This design was run with a modified .lib file in place of the original IHP SG13G2 PDK's. Gate delays, capacitances and power were changed (see the excerpt below), so these are not the results of the original IHP SG13G2. The PDK's .lef, .gds and wire RC files are unchanged.

## src/rtl/nib_fifo_pkg.sv

```systemverilog
// Shared defaults for the nibble FIFO: word width, depth and pointer type.
package nib_fifo_pkg;

   localparam int unsigned NIB_WIDTH = 4;
   localparam int unsigned NIB_DEPTH = 4;
   localparam int unsigned NIB_PTR_W = $clog2(NIB_DEPTH);

   typedef logic [NIB_PTR_W-1:0] ptr_t;

endpackage : nib_fifo_pkg

```

## src/rtl/nib_fifo_mem.sv

```systemverilog
// FIFO storage array: one synchronous write port, one asynchronous read port, no reset.
module nib_fifo_mem
   import nib_fifo_pkg::*;
#(
   parameter int unsigned WIDTH = NIB_WIDTH,
   parameter int unsigned DEPTH = NIB_DEPTH
) (
   input  logic                     clk,
   input  logic                     wr_en,
   input  logic [$clog2(DEPTH)-1:0] wr_addr,
   input  logic [WIDTH-1:0]         wr_data,
   input  logic [$clog2(DEPTH)-1:0] rd_addr,
   output logic [WIDTH-1:0]         rd_data
);

   logic [WIDTH-1:0] mem_q [DEPTH];

   always_ff @(posedge clk) begin
      if (wr_en) begin
         mem_q[wr_addr] <= wr_data;
      end
   end

   assign rd_data = mem_q[rd_addr];

endmodule : nib_fifo_mem

```

## src/rtl/nib_fifo.sv

```systemverilog
// First-word fall-through FIFO with pointer/occupancy control.
// Optional sticky overflow flag enabled by defining NIB_FIFO_OVF_EN.
module nib_fifo
   import nib_fifo_pkg::*;
#(
   parameter int unsigned WIDTH = NIB_WIDTH,
   parameter int unsigned DEPTH = NIB_DEPTH
) (
   input  logic                   clk,
   input  logic                   rst,
   input  logic                   in_valid,
   input  logic [WIDTH-1:0]       in_data,
   output logic                   in_ready,
   output logic                   out_valid,
   output logic [WIDTH-1:0]       out_data,
   input  logic                   out_ready,
   output logic [$clog2(DEPTH):0] count,
   output logic                   ovf_err
);

   localparam int unsigned AW = $clog2(DEPTH);
   localparam int unsigned CW = AW + 1;

   logic [AW-1:0]    wr_ptr_q, wr_ptr_d;
   logic [AW-1:0]    rd_ptr_q, rd_ptr_d;
   logic [CW-1:0]    count_q, count_d;
   logic             wr_en, rd_en;
   logic [WIDTH-1:0] rd_data;

   // Handshakes, fall-through output and next-state pointers/occupancy.
   always_comb begin
      in_ready  = rst && (count_q < CW'(DEPTH));
      out_valid = (count_q != '0);
      wr_en     = in_valid && in_ready;
      rd_en     = out_valid && out_ready;
      out_data  = out_valid ? rd_data : '0;

      wr_ptr_d = wr_ptr_q;
      rd_ptr_d = rd_ptr_q;
      count_d  = count_q;
      if (wr_en) begin
         wr_ptr_d = wr_ptr_q + AW'(1);
      end
      if (rd_en) begin
         rd_ptr_d = rd_ptr_q + AW'(1);
      end
      if (wr_en && !rd_en) begin
         count_d = count_q + CW'(1);
      end else if (!wr_en && rd_en) begin
         count_d = count_q - CW'(1);
      end
   end

   always_ff @(posedge clk) begin
      if (!rst) begin
         wr_ptr_q <= '0;
         rd_ptr_q <= '0;
         count_q  <= '0;
      end else begin
         wr_ptr_q <= wr_ptr_d;
         rd_ptr_q <= rd_ptr_d;
         count_q  <= count_d;
      end
   end

   assign count = count_q;

`ifdef NIB_FIFO_OVF_EN
   logic ovf_q, ovf_d;

   // Sticky: any offered word that cannot be accepted.
   always_comb begin
      ovf_d = ovf_q || (in_valid && !in_ready);
   end

   always_ff @(posedge clk) begin
      if (!rst) begin
         ovf_q <= 1'b0;
      end else begin
         ovf_q <= ovf_d;
      end
   end

   assign ovf_err = ovf_q;
`else
   assign ovf_err = 1'b0;
`endif

   nib_fifo_mem #(
      .WIDTH (WIDTH),
      .DEPTH (DEPTH)
   ) u_mem (
      .clk     (clk),
      .wr_en   (wr_en),
      .wr_addr (wr_ptr_q),
      .wr_data (in_data),
      .rd_addr (rd_ptr_q),
      .rd_data (rd_data)
   );

endmodule : nib_fifo

```

## config.mk

```make
export PLATFORM = ihp-sg13g2
export DESIGN_NAME = nib_fifo
export DESIGN_NICKNAME = d
export VERILOG_FILES = /design/src/rtl/nib_fifo_pkg.sv /design/src/rtl/nib_fifo_mem.sv /design/src/rtl/nib_fifo.sv
export SDC_FILE = /design/constraint.sdc
export NUM_CORES = 1
export LEC_CHECK = 0
export ABC_AREA = 1
export BUFFER_PORTS_ARGS = -buffer_cell sg13g2_buf_2
export CAP_MARGIN = 20
export CELL_PAD_IN_SITES_DETAIL_PLACEMENT = 0
export CELL_PAD_IN_SITES_GLOBAL_PLACEMENT = 1
export CORE_MARGIN = 17
export CORE_UTILIZATION = 48
export DETAILED_ROUTE_END_ITERATION = 10
export GPL_TIMING_DRIVEN = 1
export LIB_FILES = /design/modified/sg13g2_stdcell_typ_1p20V_25C.lib
export PLACE_DENSITY_LB_ADDON = 0.1
export SETUP_SLACK_MARGIN = 0.2
export SLEW_MARGIN = 5
export SYNTH_ARGS = -nofsm -noshare
export SYNTH_HDL_FRONTEND = slang
export SYNTH_SLANG_ARGS = --single-unit
```

## constraint.sdc

```tcl
create_clock -name clk -period 1 [get_ports clk]
set_input_delay 0.2 -clock clk [delete_from_list [all_inputs] [get_ports clk]]
set_output_delay 0.2 -clock clk [all_outputs]
set_load 0.02 [all_outputs]
```

## ihp-sg13g2_excerpts/config.mk

```make
# From ihp-sg13g2/config.mk (excerpt)
# A value set with ?= is a default, which the design's own settings replace.
export DONT_USE_CELLS += \
sg13g2_lgcp_1 \
sg13g2_sighold \
sg13g2_slgcp_1 \
sg13g2_dfrbp_2
export IO_PLACER_V ?= Metal2
export IO_PLACER_H ?= Metal3
export MIN_ROUTING_LAYER    ?= Metal2
export MAX_ROUTING_LAYER    ?= Metal5
```

## ihp-sg13g2_excerpts/tech.lef

```lef
# From ihp-sg13g2/lef/sg13g2_tech.lef (excerpt)
LAYER Metal1
  TYPE ROUTING ;
  DIRECTION HORIZONTAL ;
  PITCH 0.42 ;
  WIDTH 0.16 ;
END Metal1
LAYER Metal2
  TYPE ROUTING ;
  DIRECTION VERTICAL ;
  PITCH 0.48 ;
  WIDTH 0.20 ;
END Metal2
LAYER Metal3
  TYPE ROUTING ;
  DIRECTION HORIZONTAL ;
  PITCH 0.42 ;
  WIDTH 0.20 ;
END Metal3
LAYER Metal4
  TYPE ROUTING ;
  DIRECTION VERTICAL ;
  PITCH 0.48 ;
  WIDTH 0.20 ;
END Metal4
LAYER Metal5
  TYPE ROUTING ;
  DIRECTION HORIZONTAL ;
  PITCH 0.42 ;
  WIDTH 0.20 ;
END Metal5
# From ihp-sg13g2/lef/sg13g2_stdcell.lef (excerpt)
SITE CoreSite
  CLASS CORE ;
  SIZE 0.48 BY 3.78 ;
END CoreSite
```

## ihp-sg13g2_excerpts/setRC.tcl

```tcl
# From ihp-sg13g2/setRC.tcl (excerpt)
# kohm/um and pF/um, for estimates until the routed wires are extracted.
set_layer_rc -layer Metal2 -resistance 2.53519E-03 -capacitance 1.69121E-04
set_layer_rc -layer Metal3 -resistance 1.54329E-03 -capacitance 1.82832E-04
set_layer_rc -layer Metal4 -resistance 6.31424E-04 -capacitance 1.66454E-04
set_layer_rc -layer Metal5 -resistance 6.84051E-04 -capacitance 8.57431E-05
set_wire_rc -signal -resistance 2.07259E-03 -capacitance 1.73072E-04
set_wire_rc -clock -resistance 2.48603E-03 -capacitance 1.44812E-04
```

## ihp-sg13g2_excerpts/modified/cells.lib

```liberty
/* modified .lib: these are not the original PDK's values */
/* An excerpt, not the whole library; the values are the modified ones that the flow read. Cells:
   for some kinds of gate, the type with the most total area after synthesis of run 1. It also
   covers part of the worst setup path after synthesis of run 1. Delay tables are given for some
   arcs of that path, cut to the rows and columns near its slews and loads. Further tables are
   examples, with their first few index points only. Other cells, attributes and tables are omitted.
   */
/* /design/modified/sg13g2_stdcell_typ_1p20V_25C.lib (modified) */
library (sg13g2_stdcell_typ_1p20V_25C) {
  delay_model : table_lookup;
  capacitive_load_unit (1,pf);
  leakage_power_unit : "1pW";
  time_unit : "1ns";
  voltage_unit : "1V";
  nom_voltage : 1.2;
  power_lut_template (POWER_7x7ds1) {
    variable_1 : input_transition_time;
    variable_2 : total_output_net_capacitance;
  }
  lu_table_template (TIMING_DELAY_7x7ds1) {
    variable_1 : input_net_transition;
    variable_2 : total_output_net_capacitance;
  }
  power_lut_template (passive_POWER_7x1ds1) {
    variable_1 : input_transition_time;
  }
  cell (sg13g2_a21oi_1) {
    area : 9.072;
    cell_leakage_power : 138.517;
    pin (Y) {
      direction : "output";
      function : "!((A1*A2)+B1)";
      max_capacitance : 0.3;
      timing () {
        related_pin : "A1";
        timing_sense : negative_unate;
        timing_type : combinational;
        cell_rise (TIMING_DELAY_7x7ds1) {
          index_1 ("0.0186, 0.0966, 0.174");
          index_2 ("0.001, 0.0234");
          values ( \
            "0.0379973, 0.144749", \
            "0.0588447, 0.171041", \
            "0.0702566, 0.193146" \
          );
        }
      }
    }
    pin (A1) {
      direction : "input";
      capacitance : 0.00349615;
    }
    pin (A2) {
      direction : "input";
      capacitance : 0.00353741;
    }
    pin (B1) {
      direction : "input";
      capacitance : 0.00333882;
    }
  }
  cell (sg13g2_and3_1) {
    area : 12.7008;
    cell_leakage_power : 215.593;
    pin (X) {
      direction : "output";
      function : "(A*B*C)";
      max_capacitance : 0.3;
      timing () {
        related_pin : "A";
        timing_sense : positive_unate;
        timing_type : combinational;
        cell_rise (TIMING_DELAY_7x7ds1) {
          index_1 ("0.0186, 0.0966, 0.174");
          index_2 ("0.001, 0.0234");
          values ( \
            "0.0629303, 0.115856", \
            "0.08519, 0.138473", \
            "0.101394, 0.155751" \
          );
        }
      }
    }
    pin (A) {
      direction : "input";
      capacitance : 0.00233286;
    }
    pin (B) {
      direction : "input";
      capacitance : 0.00231326;
    }
    pin (C) {
      direction : "input";
      capacitance : 0.00232068;
    }
  }
  cell (sg13g2_buf_1) {
    area : 7.2576;
    cell_leakage_power : 126.865;
    pin (X) {
      direction : "output";
      function : "A";
      max_capacitance : 0.3;
      timing () {
        related_pin : "A";
        timing_sense : positive_unate;
        timing_type : combinational;
        cell_rise (TIMING_DELAY_7x7ds1) {
          index_1 ("0.0186, 0.0966");
          index_2 ("0.001, 0.0234");
          values ( \
            "0.0342936, 0.0795673", \
            "0.0572523, 0.102967" \
          );
        }
      }
    }
    pin (A) {
      direction : "input";
      capacitance : 0.00228602;
    }
  }
  cell (sg13g2_dfrbpq_1) {
    area : 48.9888;
    cell_leakage_power : 633.04;
    pin (Q) {
      direction : "output";
      function : "IQ";
      max_capacitance : 0.3;
      timing () {
        related_pin : "CLK";
        timing_sense : non_unate;
        timing_type : rising_edge;
        cell_rise (TIMING_DELAY_7x7ds1) {
          index_1 ("0.0186, 0.0966");
          index_2 ("0.001, 0.0234, 0.039");
          values ( \
            "0.0922241, 0.130718, 0.156274", \
            "0.114391, 0.153224, 0.178849" \
          );
        }
      }
    }
    pin (CLK) {
      direction : "input";
      capacitance : 0.00304665;
      internal_power () {
        rise_power (passive_POWER_7x1ds1) {
          index_1 ("0.0186, 0.0966, 0.174");
          values ( \
            "0.0176749, 0.0170568, 0.017099" \
          );
        }
      }
    }
    pin (D) {
      direction : "input";
      capacitance : 0.00156158;
    }
    pin (RESET_B) {
      direction : "input";
      capacitance : 0.00559533;
    }
    ff (IQ,IQN) {
      clear : "RESET_B'";
      clocked_on : "CLK";
      next_state : "D";
    }
  }
  cell (sg13g2_inv_1) {
    area : 5.4432;
    cell_leakage_power : 125.376;
    pin (Y) {
      direction : "output";
      function : "!(A)";
      max_capacitance : 0.3;
      timing () {
        related_pin : "A";
        timing_sense : negative_unate;
        timing_type : combinational;
        cell_rise (TIMING_DELAY_7x7ds1) {
          index_1 ("0.0186, 0.0966, 0.174");
          index_2 ("0.001, 0.0234");
          values ( \
            "0.0129558, 0.053485", \
            "0.025095, 0.0802488", \
            "0.0311594, 0.101449" \
          );
        }
        cell_fall (TIMING_DELAY_7x7ds1) {
          index_1 ("0.0186, 0.0966, 0.174");
          index_2 ("0.001, 0.0234");
          values ( \
            "0.0125268, 0.0454534", \
            "0.025001, 0.0742455", \
            "0.0317563, 0.0956938" \
          );
        }
      }
    }
    pin (A) {
      direction : "input";
      capacitance : 0.00318287;
    }
  }
  cell (sg13g2_nand2_1) {
    area : 7.2576;
    cell_leakage_power : 181.178;
    pin (Y) {
      direction : "output";
      function : "!(A*B)";
      max_capacitance : 0.3;
      timing () {
        related_pin : "B";
        timing_sense : negative_unate;
        timing_type : combinational;
        cell_rise (TIMING_DELAY_7x7ds1) {
          index_1 ("0.0186, 0.0966");
          index_2 ("0.001, 0.0234");
          values ( \
            "0.022772, 0.0776038", \
            "0.0449235, 0.114787" \
          );
        }
      }
      internal_power () {
        related_pin : "B";
        rise_power (POWER_7x7ds1) {
          index_1 ("0.0186, 0.0966, 0.174");
          index_2 ("0.001, 0.0234, 0.039");
          values ( \
            "0.00249359, 0.0026822, 0.00265065", \
            "0.00229858, 0.00250818, 0.00251482", \
            "0.0024473, 0.00242935, 0.00247679" \
          );
        }
      }
    }
    pin (A) {
      direction : "input";
      capacitance : 0.00380943;
    }
    pin (B) {
      direction : "input";
      capacitance : 0.00393112;
    }
  }
  cell (sg13g2_nor2_1) {
    area : 7.2576;
    cell_leakage_power : 189.895;
    pin (Y) {
      direction : "output";
      function : "!(A+B)";
      max_capacitance : 0.3;
      timing () {
        related_pin : "B";
        timing_sense : negative_unate;
        timing_type : combinational;
        cell_rise (TIMING_DELAY_7x7ds1) {
          index_1 ("0.0186, 0.0966");
          index_2 ("0.0234, 0.039");
          values ( \
            "0.172921, 0.265716", \
            "0.209284, 0.302182" \
          );
        }
      }
    }
    pin (A) {
      direction : "input";
      capacitance : 0.00410492;
    }
    pin (B) {
      direction : "input";
      capacitance : 0.00394073;
    }
  }
  cell (sg13g2_o21ai_1) {
    area : 9.072;
    cell_leakage_power : 167.165;
    pin (Y) {
      direction : "output";
      function : "!((A1+A2)*B1)";
      max_capacitance : 0.3;
      timing () {
        related_pin : "A2";
        timing_sense : negative_unate;
        timing_type : combinational;
        cell_fall (TIMING_DELAY_7x7ds1) {
          index_1 ("0.0186, 0.0966, 0.174");
          index_2 ("0.001, 0.0234, 0.039");
          values ( \
            "0.0224138, 0.0761936, 0.11278", \
            "0.0356624, 0.0961824, 0.133241", \
            "0.0429046, 0.112662, 0.151477" \
          );
        }
      }
      internal_power () {
        related_pin : "B1";
        rise_power (POWER_7x7ds1) {
          index_1 ("0.0186, 0.0966, 0.174");
          index_2 ("0.001, 0.0234");
          values ( \
            "0.00283087, 0.00368933", \
            "0.0025745, 0.00329479", \
            "0.00282236, 0.00305299" \
          );
        }
      }
    }
    pin (A1) {
      direction : "input";
      capacitance : 0.00411329;
    }
    pin (A2) {
      direction : "input";
      capacitance : 0.00407553;
    }
    pin (B1) {
      direction : "input";
      capacitance : 0.00391575;
    }
  }
  cell (sg13g2_tiehi) {
    area : 7.2576;
    cell_leakage_power : 95.8091;
    pin (L_HI) {
      direction : "output";
      function : "1";
    }
  }
}
```

The following results are with the modified .lib, not the original.
* Word level (Yosys, flattened, before mapping)
Memories as Yosys holds them, arrays and structs flattened. A register that Yosys moved wholly into a read port is not among the register bits. Index checks and enable logic that the tools add are counted.
Word-level totals: word-level logic and storage cells 25, flip-flop bits (word level) 7, input bits 8, output and inout port bits 10, memories 1, RAM bits 16
Operators by class: add/sub/neg operators 4, mux-type cells 7, order comparisons 1, reduce and logical (&&, ||, !) cells 9
Memory list:
- u_mem.mem_q | words 4, width 4, read ports 1, clocked after memory_dff 1, write ports 1, RTL line nib_fifo_mem.sv:16 | logic [WIDTH-1:0] mem_q [DEPTH];
Operators by type and width (number):
- 3-bit 2-to-1 mux | 2
- 1-bit logical AND | 5
- 2-bit by 1-bit adder with 2-bit output, second input constant | 2
- 2-bit 2-to-1 mux | 2
- 4-bit 2-to-1 mux | 1
- 3-bit by 1-bit adder with 3-bit output, second input constant | 1
- 3-bit less-than comparator, second input constant | 1
- 3-bit nonzero test | 1
- 3-bit by 1-bit subtractor with 3-bit output, second input constant | 1
- 1-bit zero test | 2
- 1-bit 2-to-1 mux | 2
- 2-bit nonzero test | 1

* Logic depth before layout (Yosys ltp)
Gate-level depths: netlist of run 1.
depth after elaboration 7, gate-level depth with buffers 10, gate-level depth less buffers 10

* Cells and area by module
Synthesis of run 1 repeated with hierarchy kept, for this count alone.
Second synthesis, totals: cells, all modules 156, area, all modules 2268.0 um^2
Modules (own cells, without submodules):
- nib_fifo_mem | instances 1, area an instance 1493.3 um^2, cells an instance 94, seq. area each 783.8 um^2
- nib_fifo | instances 1, area an instance 774.7 um^2, cells an instance 62, seq. area each 342.9 um^2

* Worst setup path after synthesis of run 1
OpenSTA, ideal clock, no wires.
kind input-to-reg, from input port rst, to register count_q[1], in the netlist count[1], required time 0.934 ns, path buffers 0, cell stages on the path 8, setup time 0.066 ns, path slack 0.270 ns, arrival 0.664 ns, path through inv_1 > nor2_1 > nand4_1 > inv_1 > o21ai_1 > nand2_1 > o21ai_1 > inv_1
On the way: word-level cells in the longest chain between the ends 5, elaborated cells on any way between the ends 7, classes of those cells mux (1); reduce/logical (6)
RTL lines:
- start: declaration | RTL line nib_fifo.sv:10 | input logic rst,
- 1-bit logical AND (*) | RTL line nib_fifo.sv:32 | in_ready = rst && (count_q < CW'(DEPTH));
- via in_ready | RTL line nib_fifo.sv:13 | output logic in_ready,
- 1-bit logical AND (*) | RTL line nib_fifo.sv:34 | wr_en = in_valid && in_ready;
- 1-bit zero test | RTL line nib_fifo.sv:49 | end else if (!wr_en && rd_en) begin
- 1-bit logical AND | RTL line nib_fifo.sv:49
- 2-bit nonzero test (no line)
- end signal: assignment | RTL line nib_fifo.sv:62 | count_q <= count_d;
- end: declaration | RTL line nib_fifo.sv:26 | logic [CW-1:0] count_q, count_d;
Mark *: on every way through the listed nets, which the timed path passes. The rest lies on a longest branch. A chain may end at the register's enable or synchronous reset.

* The excerpt's cells in the synthesized netlist of run 1
Cells by type:
- dfrbpq_1 | number 25, total area 1224.7 um^2
- o21ai_1 | number 35, total area 317.5 um^2
- nand2_1 | number 30, total area 217.7 um^2
- a21oi_1 | number 14, total area 127.0 um^2
- inv_1 | number 23, total area 125.2 um^2
- buf_1 | number 5, total area 36.3 um^2
- nor2_1 | number 4, total area 29.0 um^2
- and3_1 | number 2, total area 25.4 um^2
- tiehi | number 1, total area 7.3 um^2
- other types (11) | number 16, total area 181.4 um^2
- all cells | number 155, total area 2291.6 um^2

* Slew, load and delay along the worst setup path after synthesis of run 1
OpenSTA, ideal clock, no wires.
Launch: kind input-to-reg, input arrival 0.2000 ns
Arcs:
- inv_1 | arc A to Y, transitions rise to fall, slew at the input 0.0000 ns, fanout 3, load 0.0101 pF, arc delay 0.0213 ns, arrival at the output 0.2213 ns
- nor2_1 | arc B to Y, transitions fall to rise, slew at the input 0.0209 ns, fanout 2, load 0.0238 pF, arc delay 0.1766 ns, arrival at the output 0.3979 ns
- nand4_1 | arc A to Y, transitions rise to fall, slew at the input 0.2179 ns, fanout 1, load 0.0031 pF, arc delay 0.1110 ns, arrival at the output 0.5089 ns
- inv_1 | arc A to Y, transitions fall to rise, slew at the input 0.0890 ns, fanout 2, load 0.0084 pF, arc delay 0.0418 ns, arrival at the output 0.5507 ns
- o21ai_1 | arc A1 to Y, transitions rise to fall, slew at the input 0.0346 ns, fanout 1, load 0.0038 pF, arc delay 0.0364 ns, arrival at the output 0.5871 ns
- nand2_1 | arc B to Y, transitions fall to rise, slew at the input 0.0250 ns, fanout 1, load 0.0043 pF, arc delay 0.0329 ns, arrival at the output 0.6200 ns
- o21ai_1 | arc A2 to Y, transitions rise to fall, slew at the input 0.0275 ns, fanout 1, load 0.0031 pF, arc delay 0.0291 ns, arrival at the output 0.6491 ns
- inv_1 | arc A to Y, transitions fall to rise, slew at the input 0.0222 ns, fanout 1, load 0.0016 pF, arc delay 0.0145 ns, arrival at the output 0.6636 ns
At the end point: arrival 0.6636 ns, required time 0.9337 ns, path slack 0.2702 ns

The following results are with the modified .lib, not the original.
==> impl_metrics.py, run 1 <==
metrics = {
    "outcome": {
        "status": "completed",
    },
    "placement": {
        "place_inst": 193,
        "port_buffers": 16,
        "place_ws_ps": 83.7,
        "place.gp.congestion": 0.508,
        "dp_hpwl_mm": 2.82,
    },
    "final_layout": {
        "fin_nets": 215,
        "n_antenna_cell": 0,
        "fin_cells": 208,
        "areaGrowthSynthToFinish_pct": 20.6,
        "drive_gt1_share_pct": 21.6,
    },
    "critical_path": {
        "path_max_fanout": 5,
        "worstSetupEndpointType": "output pin",
        "cp-start-kind": "flip-flop",
        "worstSetupPathType": "reg -> out",
        "cp.required_ps": 800,
        "crit_arrival_ps": 570,
    },
    "logic_synthesis": {
        "synth_comb_area_leader": "compound AO/OA/AOI/OAI gates",
        "netlist_instances": 155,
        "ys_types": 20,
        "seq_area_frac_synth_pct": 53.4,
        "ys_ff_latch": 25,
        "synth_top_area_share_pct": 53.4,
        "synth_compound_area_share_pct": 20.0,
        "synthMuxAreaShare_pct": 0,
        "synth_area_sq_um": 2290,
        "synth_top_cell_by_area": "dfrbpq_1",
        "synth_xor_area_share_pct": 0,
        "synth_area_leaders": "dfrbpq_1, o21ai_1, nand2_1",
        "yosys.area_share.simple_pct": 15.8,
        "ys_warn_count": 1,
        "synth.avg_cell_area_sq_um": 14.8,
    },
    "route": {
        "drt-total-wl_mm": 3.79,
        "routed-wl-metal4_microns": 74,
        "wl_metal3_mm": 1.66,
        "drc": 0,
        "dr.pass1.iters": 4,
        "antenna_left": 0,
        "via_per_inst": 5.24,
        "vias": 1089,
        "drt-metal2-wl_mm": 2.05,
        "avgRoutedWirePerCell_microns": 18.2,
        "drt_iter0_markers": 63,
    },
    "sta": {
        "worstMarginPinSlew_ps": 141,
        "clock.fmax_mhz": 1300,
        "post-route-period-util_pct": 77.1,
        "fin_ws_ps": 229,
        "skew_ps": 4.56,
        "rsz0062_at_grt": "true",
        "fin_setup_tns_ps": 0,
        "finalHoldViolations": 0,
        "setup_viol": 0,
        "final_max_slew_viol_count": 0,
        "slew_headroom_pct": 94.4,
        "finalCriticalPeriod_ps": 771,
        "drv_fanout": 0,
    },
    "clock_tree": {
        "cts-buffers-inserted": 5,
        "cts_tree": "done",
        "cts.reportedPaths.clkPinSlew_ps": 50,
        "ctsRootBufferMaster": "buf_2",
        "cts_buffer_depth": 2,
        "cts.sinks": 25,
        "clock_latency_ps": 140,
        "cts_max_level": 2,
        "postCtsHoldBufs": 0,
    },
    "grt": {
        "gr-total-overflow": 0,
        "grt_pass1_wl_mm": 6.18,
        "antenna_found_initial": 0,
        "grt_max_degree": 9,
        "grt_pass1_vias": 1062,
        "track_usage_pct": 5.31,
    },
    "floorplanning": {
        "core_sq_um": 4410,
        "num_rows": 17,
        "io_pins": 18,
        "die_area_sq_um": 10600,
        "taps": 0,
        "start_util_pct": 52.0,
        "die_x_microns": 103,
        "fp.dieH_microns": 103,
    },
    "power": {
        "clockPowerShare_pct": 11.0,
        "powerDensity_nw_per_um2": 1310,
        "internal_power_mw": 2.99,
        "seq_power_share_pct": 72.7,
        "leakage_nw": 179,
        "switching_share_pct": 17.1,
        "ir_drop_mv": 5.78,
        "comb_power_share_pct": 16.3,
        "p_switching_mw": 0.620,
    },
    "hold_path": {
        "hold_path.class": "reg -> reg",
    },
    "run": {
        "drv_cap": 0,
    },
}
==> through the flow <==
step / total power, mW / instance area (sq um) / utilization, % / hold slack (ps)
detailed placement: 3.17 / 2580 / 58.5 / 173
global placement: 3.16 / 2580 / 58.5 / 173
global route: 3.74 / 2760 / 62.6 / 187
floorplan: 3.01 / 2470 / - / 166
finish: 3.62 / 2760 / 62.6 / 181
CTS: 3.57 / 2680 / 60.7 / 183
==> cells by family after synthesis <==
group | after synthesis
flops | 25
other cells | 2
simple gates | 45
buf+inv | 33
compound gates | 50
==> critical path, stage by stage (launching register included) <==
cell,delay (ps)
dfrbpq_2,140
buf_1,50
nand2_1,50
a21oi_1,80
o21ai_1,40
inv_1,20
buf_2,60
==> cells in the final DEF (no fill, tap or decap) <==
master    synthesis  final
tielo             1      1
nor2_2            1      2
buf_2             0     22
buf_8             1      1
inv_2             1      2
nor2_1            4      3
a21o_1            1      1
inv_4             2      2
buf_4             0      2
dfrbpq_2          0      3
nand4_1           1      1
nand2_2           3      6
a21oi_1          14     11
nor2b_1           2      2
a21oi_2           0      3
and3_2            0      1
inv_1            23     25
buf_1             5      7
dfrbpq_1         25     22
inv_8             1      1
nand3_1           2      2
tiehi             1     25
nand2_1          30     27
o21ai_1          35     35
and3_1            2      1
==> worst paths after layout <==
kind	start	to	slack (ps)	cells past startpoint
min reg2reg	u_mem.mem_q[3][1]	u_mem.mem_q[3][1]	180	2
max	flip-flop	out_data[2]	230	6
min	u_mem.mem_q[3][1]	u_mem.mem_q[3][1]	180	2
max reg2reg	count[2]	u_mem.mem_q[1][3]	270	8
==> cell type report <==
type,instances,area (sq um)
Clock buffer,5,45.4
Fill cell,244,1650
Clock inverter,3,16.3
Multi-Input combinational cell,95,851
Timing Repair Buffer,27,258
Tie cell,26,189
Inverter,27,174
Sequential cell,25,1230
==> registers in the layout, summed over array words and instances, names as in the netlist, named ones only <==
register	count
count	3
rd_ptr_q	2
wr_ptr_q	2
u_mem.mem_q	16
==> synth_stat cells <==
master    instances
o21ai_1          35
nand2_1          30
dfrbpq_1         25
inv_1            23
a21oi_1          14
buf_1             5
nor2_1            4
nand2_2           3
and3_1            2
inv_4             2
nand3_1           2
nor2b_1           2
a21o_1            1
buf_8             1
inv_2             1
inv_8             1
nand4_1           1
nor2_2            1
tiehi             1
tielo             1
==> what timing repair did <==
item	4_1_cts	5_1_grt
setup buffers	2	5
setup endpoints to repair	5	12
pin swaps	1	5
resized for setup	6	9
==> per-layer routing <==
layer   part of all wire [%]  track usage [%]  vias up
Metal5                 0.053                0        -
Metal4                   2.0                0        2
Metal1                     -                -      592
Metal3                    44             8.46       24
Metal2                    54             13.4      471
==> power by group through the flow <==
stage / clock network, mW / logic, mW / registers, mW
2_1_floorplan: 0 / 0.371 / 2.64
3_3_place_gp: 0 / 0.505 / 2.65
3_5_place_dp: 0 / 0.510 / 2.66
4_1_cts: 0.410 / 0.539 / 2.63
5_1_grt: 0.449 / 0.653 / 2.64
6_report: 0.397 / 0.590 / 2.63
Power figures use the tool's default switching activity.
==> run 2, diff against run 1 <==
--- a/config.mk
+++ b/config.mk
@@ -11,7 +11,7 @@
 export CELL_PAD_IN_SITES_DETAIL_PLACEMENT = 0
 export CELL_PAD_IN_SITES_GLOBAL_PLACEMENT = 1
 export CORE_MARGIN = 17
-export CORE_UTILIZATION = 48
+export CORE_UTILIZATION = 44
 export DETAILED_ROUTE_END_ITERATION = 10
 export GPL_TIMING_DRIVEN = 1
 export LIB_FILES = /design/modified/sg13g2_stdcell_typ_1p20V_25C.lib
==> constraint.sdc (replaced) <==
create_clock -name clk -period 0.8 [get_ports clk]
set_input_delay 0.16 -clock clk [delete_from_list [all_inputs] [get_ports clk]]
set_output_delay 0.16 -clock clk [all_outputs]
set_load 0.02 [all_outputs]
The following results are with the modified .lib, not the original.
==> run 2 against run 1 <==
Count of clock-buffer cells in the layout unchanged. Clock skew decreased by 2.8 ps. Largest cell class unchanged. Sequential cell count unchanged. Clock power increased by 75%. Register-to-register slack got worse by 150 ps. Combinational power increased by 120%. Critical path type unchanged.
==> impl_metrics.py, run 2 (synthesized netlist as in run 1, its figures left out) <==
metrics = {
    "clock_tree": {
        "clock_latency_ps": 130,
        "ctsRootBufferMaster": "buf_4",
        "cts_buffer_depth": 2,
        "cts_max_level": 2,
        "cts.reportedPaths.clkPinSlew_ps": 30,
        "cts_tree": "done",
        "postCtsHoldBufs": 0,
        "cts-buffers-inserted": 5,
        "cts.sinks": 25,
    },
    "sta": {
        "worst_hold_slack_ps": 172,
        "clock.fmax_mhz": 1420,
        "slew_headroom_pct": 95.6,
        "finalCriticalPeriod_ps": 705,
        "fin_ws_ps": 95.5,
        "fin_setup_tns_ps": 0,
        "final_max_slew_viol_count": 0,
        "drv_fanout": 0,
        "skew_ps": 1.72,
        "setup_viol": 0,
        "rsz0062_at_grt": "true",
        "finalHoldViolations": 0,
        "post-route-period-util_pct": 88.1,
        "worstMarginPinSlew_ps": 110,
    },
    "placement": {
        "place_ws_ps": 10.7,
        "port_buffers": 16,
        "place.gp.congestion": 0.491,
        "dp_hpwl_mm": 2.87,
        "place_inst": 197,
    },
    "grt": {
        "track_usage_pct": 5.81,
        "antenna_found_initial": 0,
        "grt_max_degree": 9,
        "grt_pass1_vias": 1175,
        "gr-total-overflow": 0,
        "grt_pass1_wl_mm": 7.00,
    },
    "route": {
        "drc": 0,
        "vias": 1197,
        "drt-total-wl_mm": 4.43,
        "drt-metal2-wl_mm": 2.48,
        "routed-wl-metal4_microns": 194,
        "drt_iter0_markers": 72,
        "dr.pass1.iters": 4,
        "avgRoutedWirePerCell_microns": 18.9,
        "antenna_left": 0,
        "via_per_inst": 5.12,
        "wl_metal3_mm": 1.75,
    },
    "floorplanning": {
        "io_pins": 18,
        "fp.dieH_microns": 106,
        "die_area_sq_um": 11300,
        "num_rows": 18,
        "start_util_pct": 47.1,
        "die_x_microns": 106,
        "taps": 0,
        "core_sq_um": 4870,
    },
    "final_layout": {
        "n_antenna_cell": 0,
        "fin_cells": 234,
        "largest_register": "u_mem.mem_q",
        "drive_gt1_share_pct": 41.5,
        "areaGrowthSynthToFinish_pct": 46.6,
        "largest_reg_flops": 16,
        "regArea_sq_um": 1230,
        "fin_nets": 241,
        "layout_common_cells": "o21ai_1, nand2_2, tiehi",
        "fillers": 234,
        "final_common_cell": "o21ai_1",
        "multi_input_area_sq_um": 949,
    },
    "critical_path": {
        "cp-start-kind": "flip-flop",
        "worstSetupPathType": "reg -> out",
        "path_cells": "buf_8, nand2_1, a21oi_1, o21ai_1, inv_1, buf_8",
        "path_max_fanout": 6,
        "worstSetupEndpointType": "output pin",
        "crit_slowest_cell": "dfrbpq_2",
        "max_stage_delay_ps": 130,
        "cp_common_cell": "buf_8",
        "crit_arrival_ps": 540,
        "cp.required_ps": 640,
    },
    "power": {
        "total_power_mw": 5.33,
        "powerDensity_nw_per_um2": 1590,
        "leakage_nw": 187,
        "ir_drop_mv": 17.6,
    },
    "outcome": {
        "status": "completed",
    },
    "hold_path": {
        "hold_path.class": "in -> reg",
    },
    "run": {
        "drv_cap": 0,
    },
}
==> run 2: cell count changes in the layout (fill, tap and decap cells not counted), moves of 3 or more <==
cell,delta
buf_4,+6
nor2_1,-3
nand2_1,-20
nand2_2,+20
buf_1,+4
buf_8,+15
nor2_2,+3
==> run 2: final timing paths <==
| path | startpoint | to | slack, ps | depth (start not counted) |
|---|---|---|---|---|
| setup / recovery | flip-flop | out_data[0] | 100 | 6 |
| hold / removal | in_data[3] | u_mem.mem_q[2][3] | 170 | 3 |
| setup reg to reg | count[2] | u_mem.mem_q[2][3] | 120 | 7 |
| hold reg to reg | u_mem.mem_q[3][0] | u_mem.mem_q[3][0] | 180 | 2 |
==> run 2: routing by layer <==
layer / global-route usage [%] / up-vias / part of all wire, %
Metal5: 0 / - / 0
Metal4: 0 / 0 / 4.4
Metal3: 8.14 / 38 / 40
Metal2: 16.1 / 512 / 56
Metal1: - / 647 / -
==> run 2: layout make-up <==
class | instances | area share [%]
Sequential cell | 25 | 36.7
Multi-Input combinational cell | 95 | 28.3
Timing Repair Buffer | 53 | 21.1
Inverter | 27 | 5.62
Tie cell | 26 | 5.62
Clock buffer | 5 | 2.16
Clock inverter | 3 | 0.486
==> run 2: worst max-delay path: cells and delay by family (launching register included) <==
family	cells	cell delay, ps
AO/OA/AOI/OAI	2	120
AND/OR/NAND/NOR	1	40
flip-flops	1	130
buffers and inverters	3	130
==> run 2: metrics by stage <==
stage	area, sq um	utilization, %
6_report	3360	69.0
5_1_grt	3360	69.0
4_1_cts	3150	64.7
3_5_place_dp	2640	54.2
3_3_place_gp	2640	54.2
2_1_floorplan	2480	-
==> run 2: what timing repair did <==
item,CTS,global route
setup buffers,19,10
setup endpoints to repair,30,33
gates resized for setup,53,23
pin swaps,20,15
==> run 2: power breakdown <==
group	switching [mW]	internal [mW]
sequential	0.130	3.19
combinational	0.489	0.824
clock	0.297	0.398
total	0.916	4.41
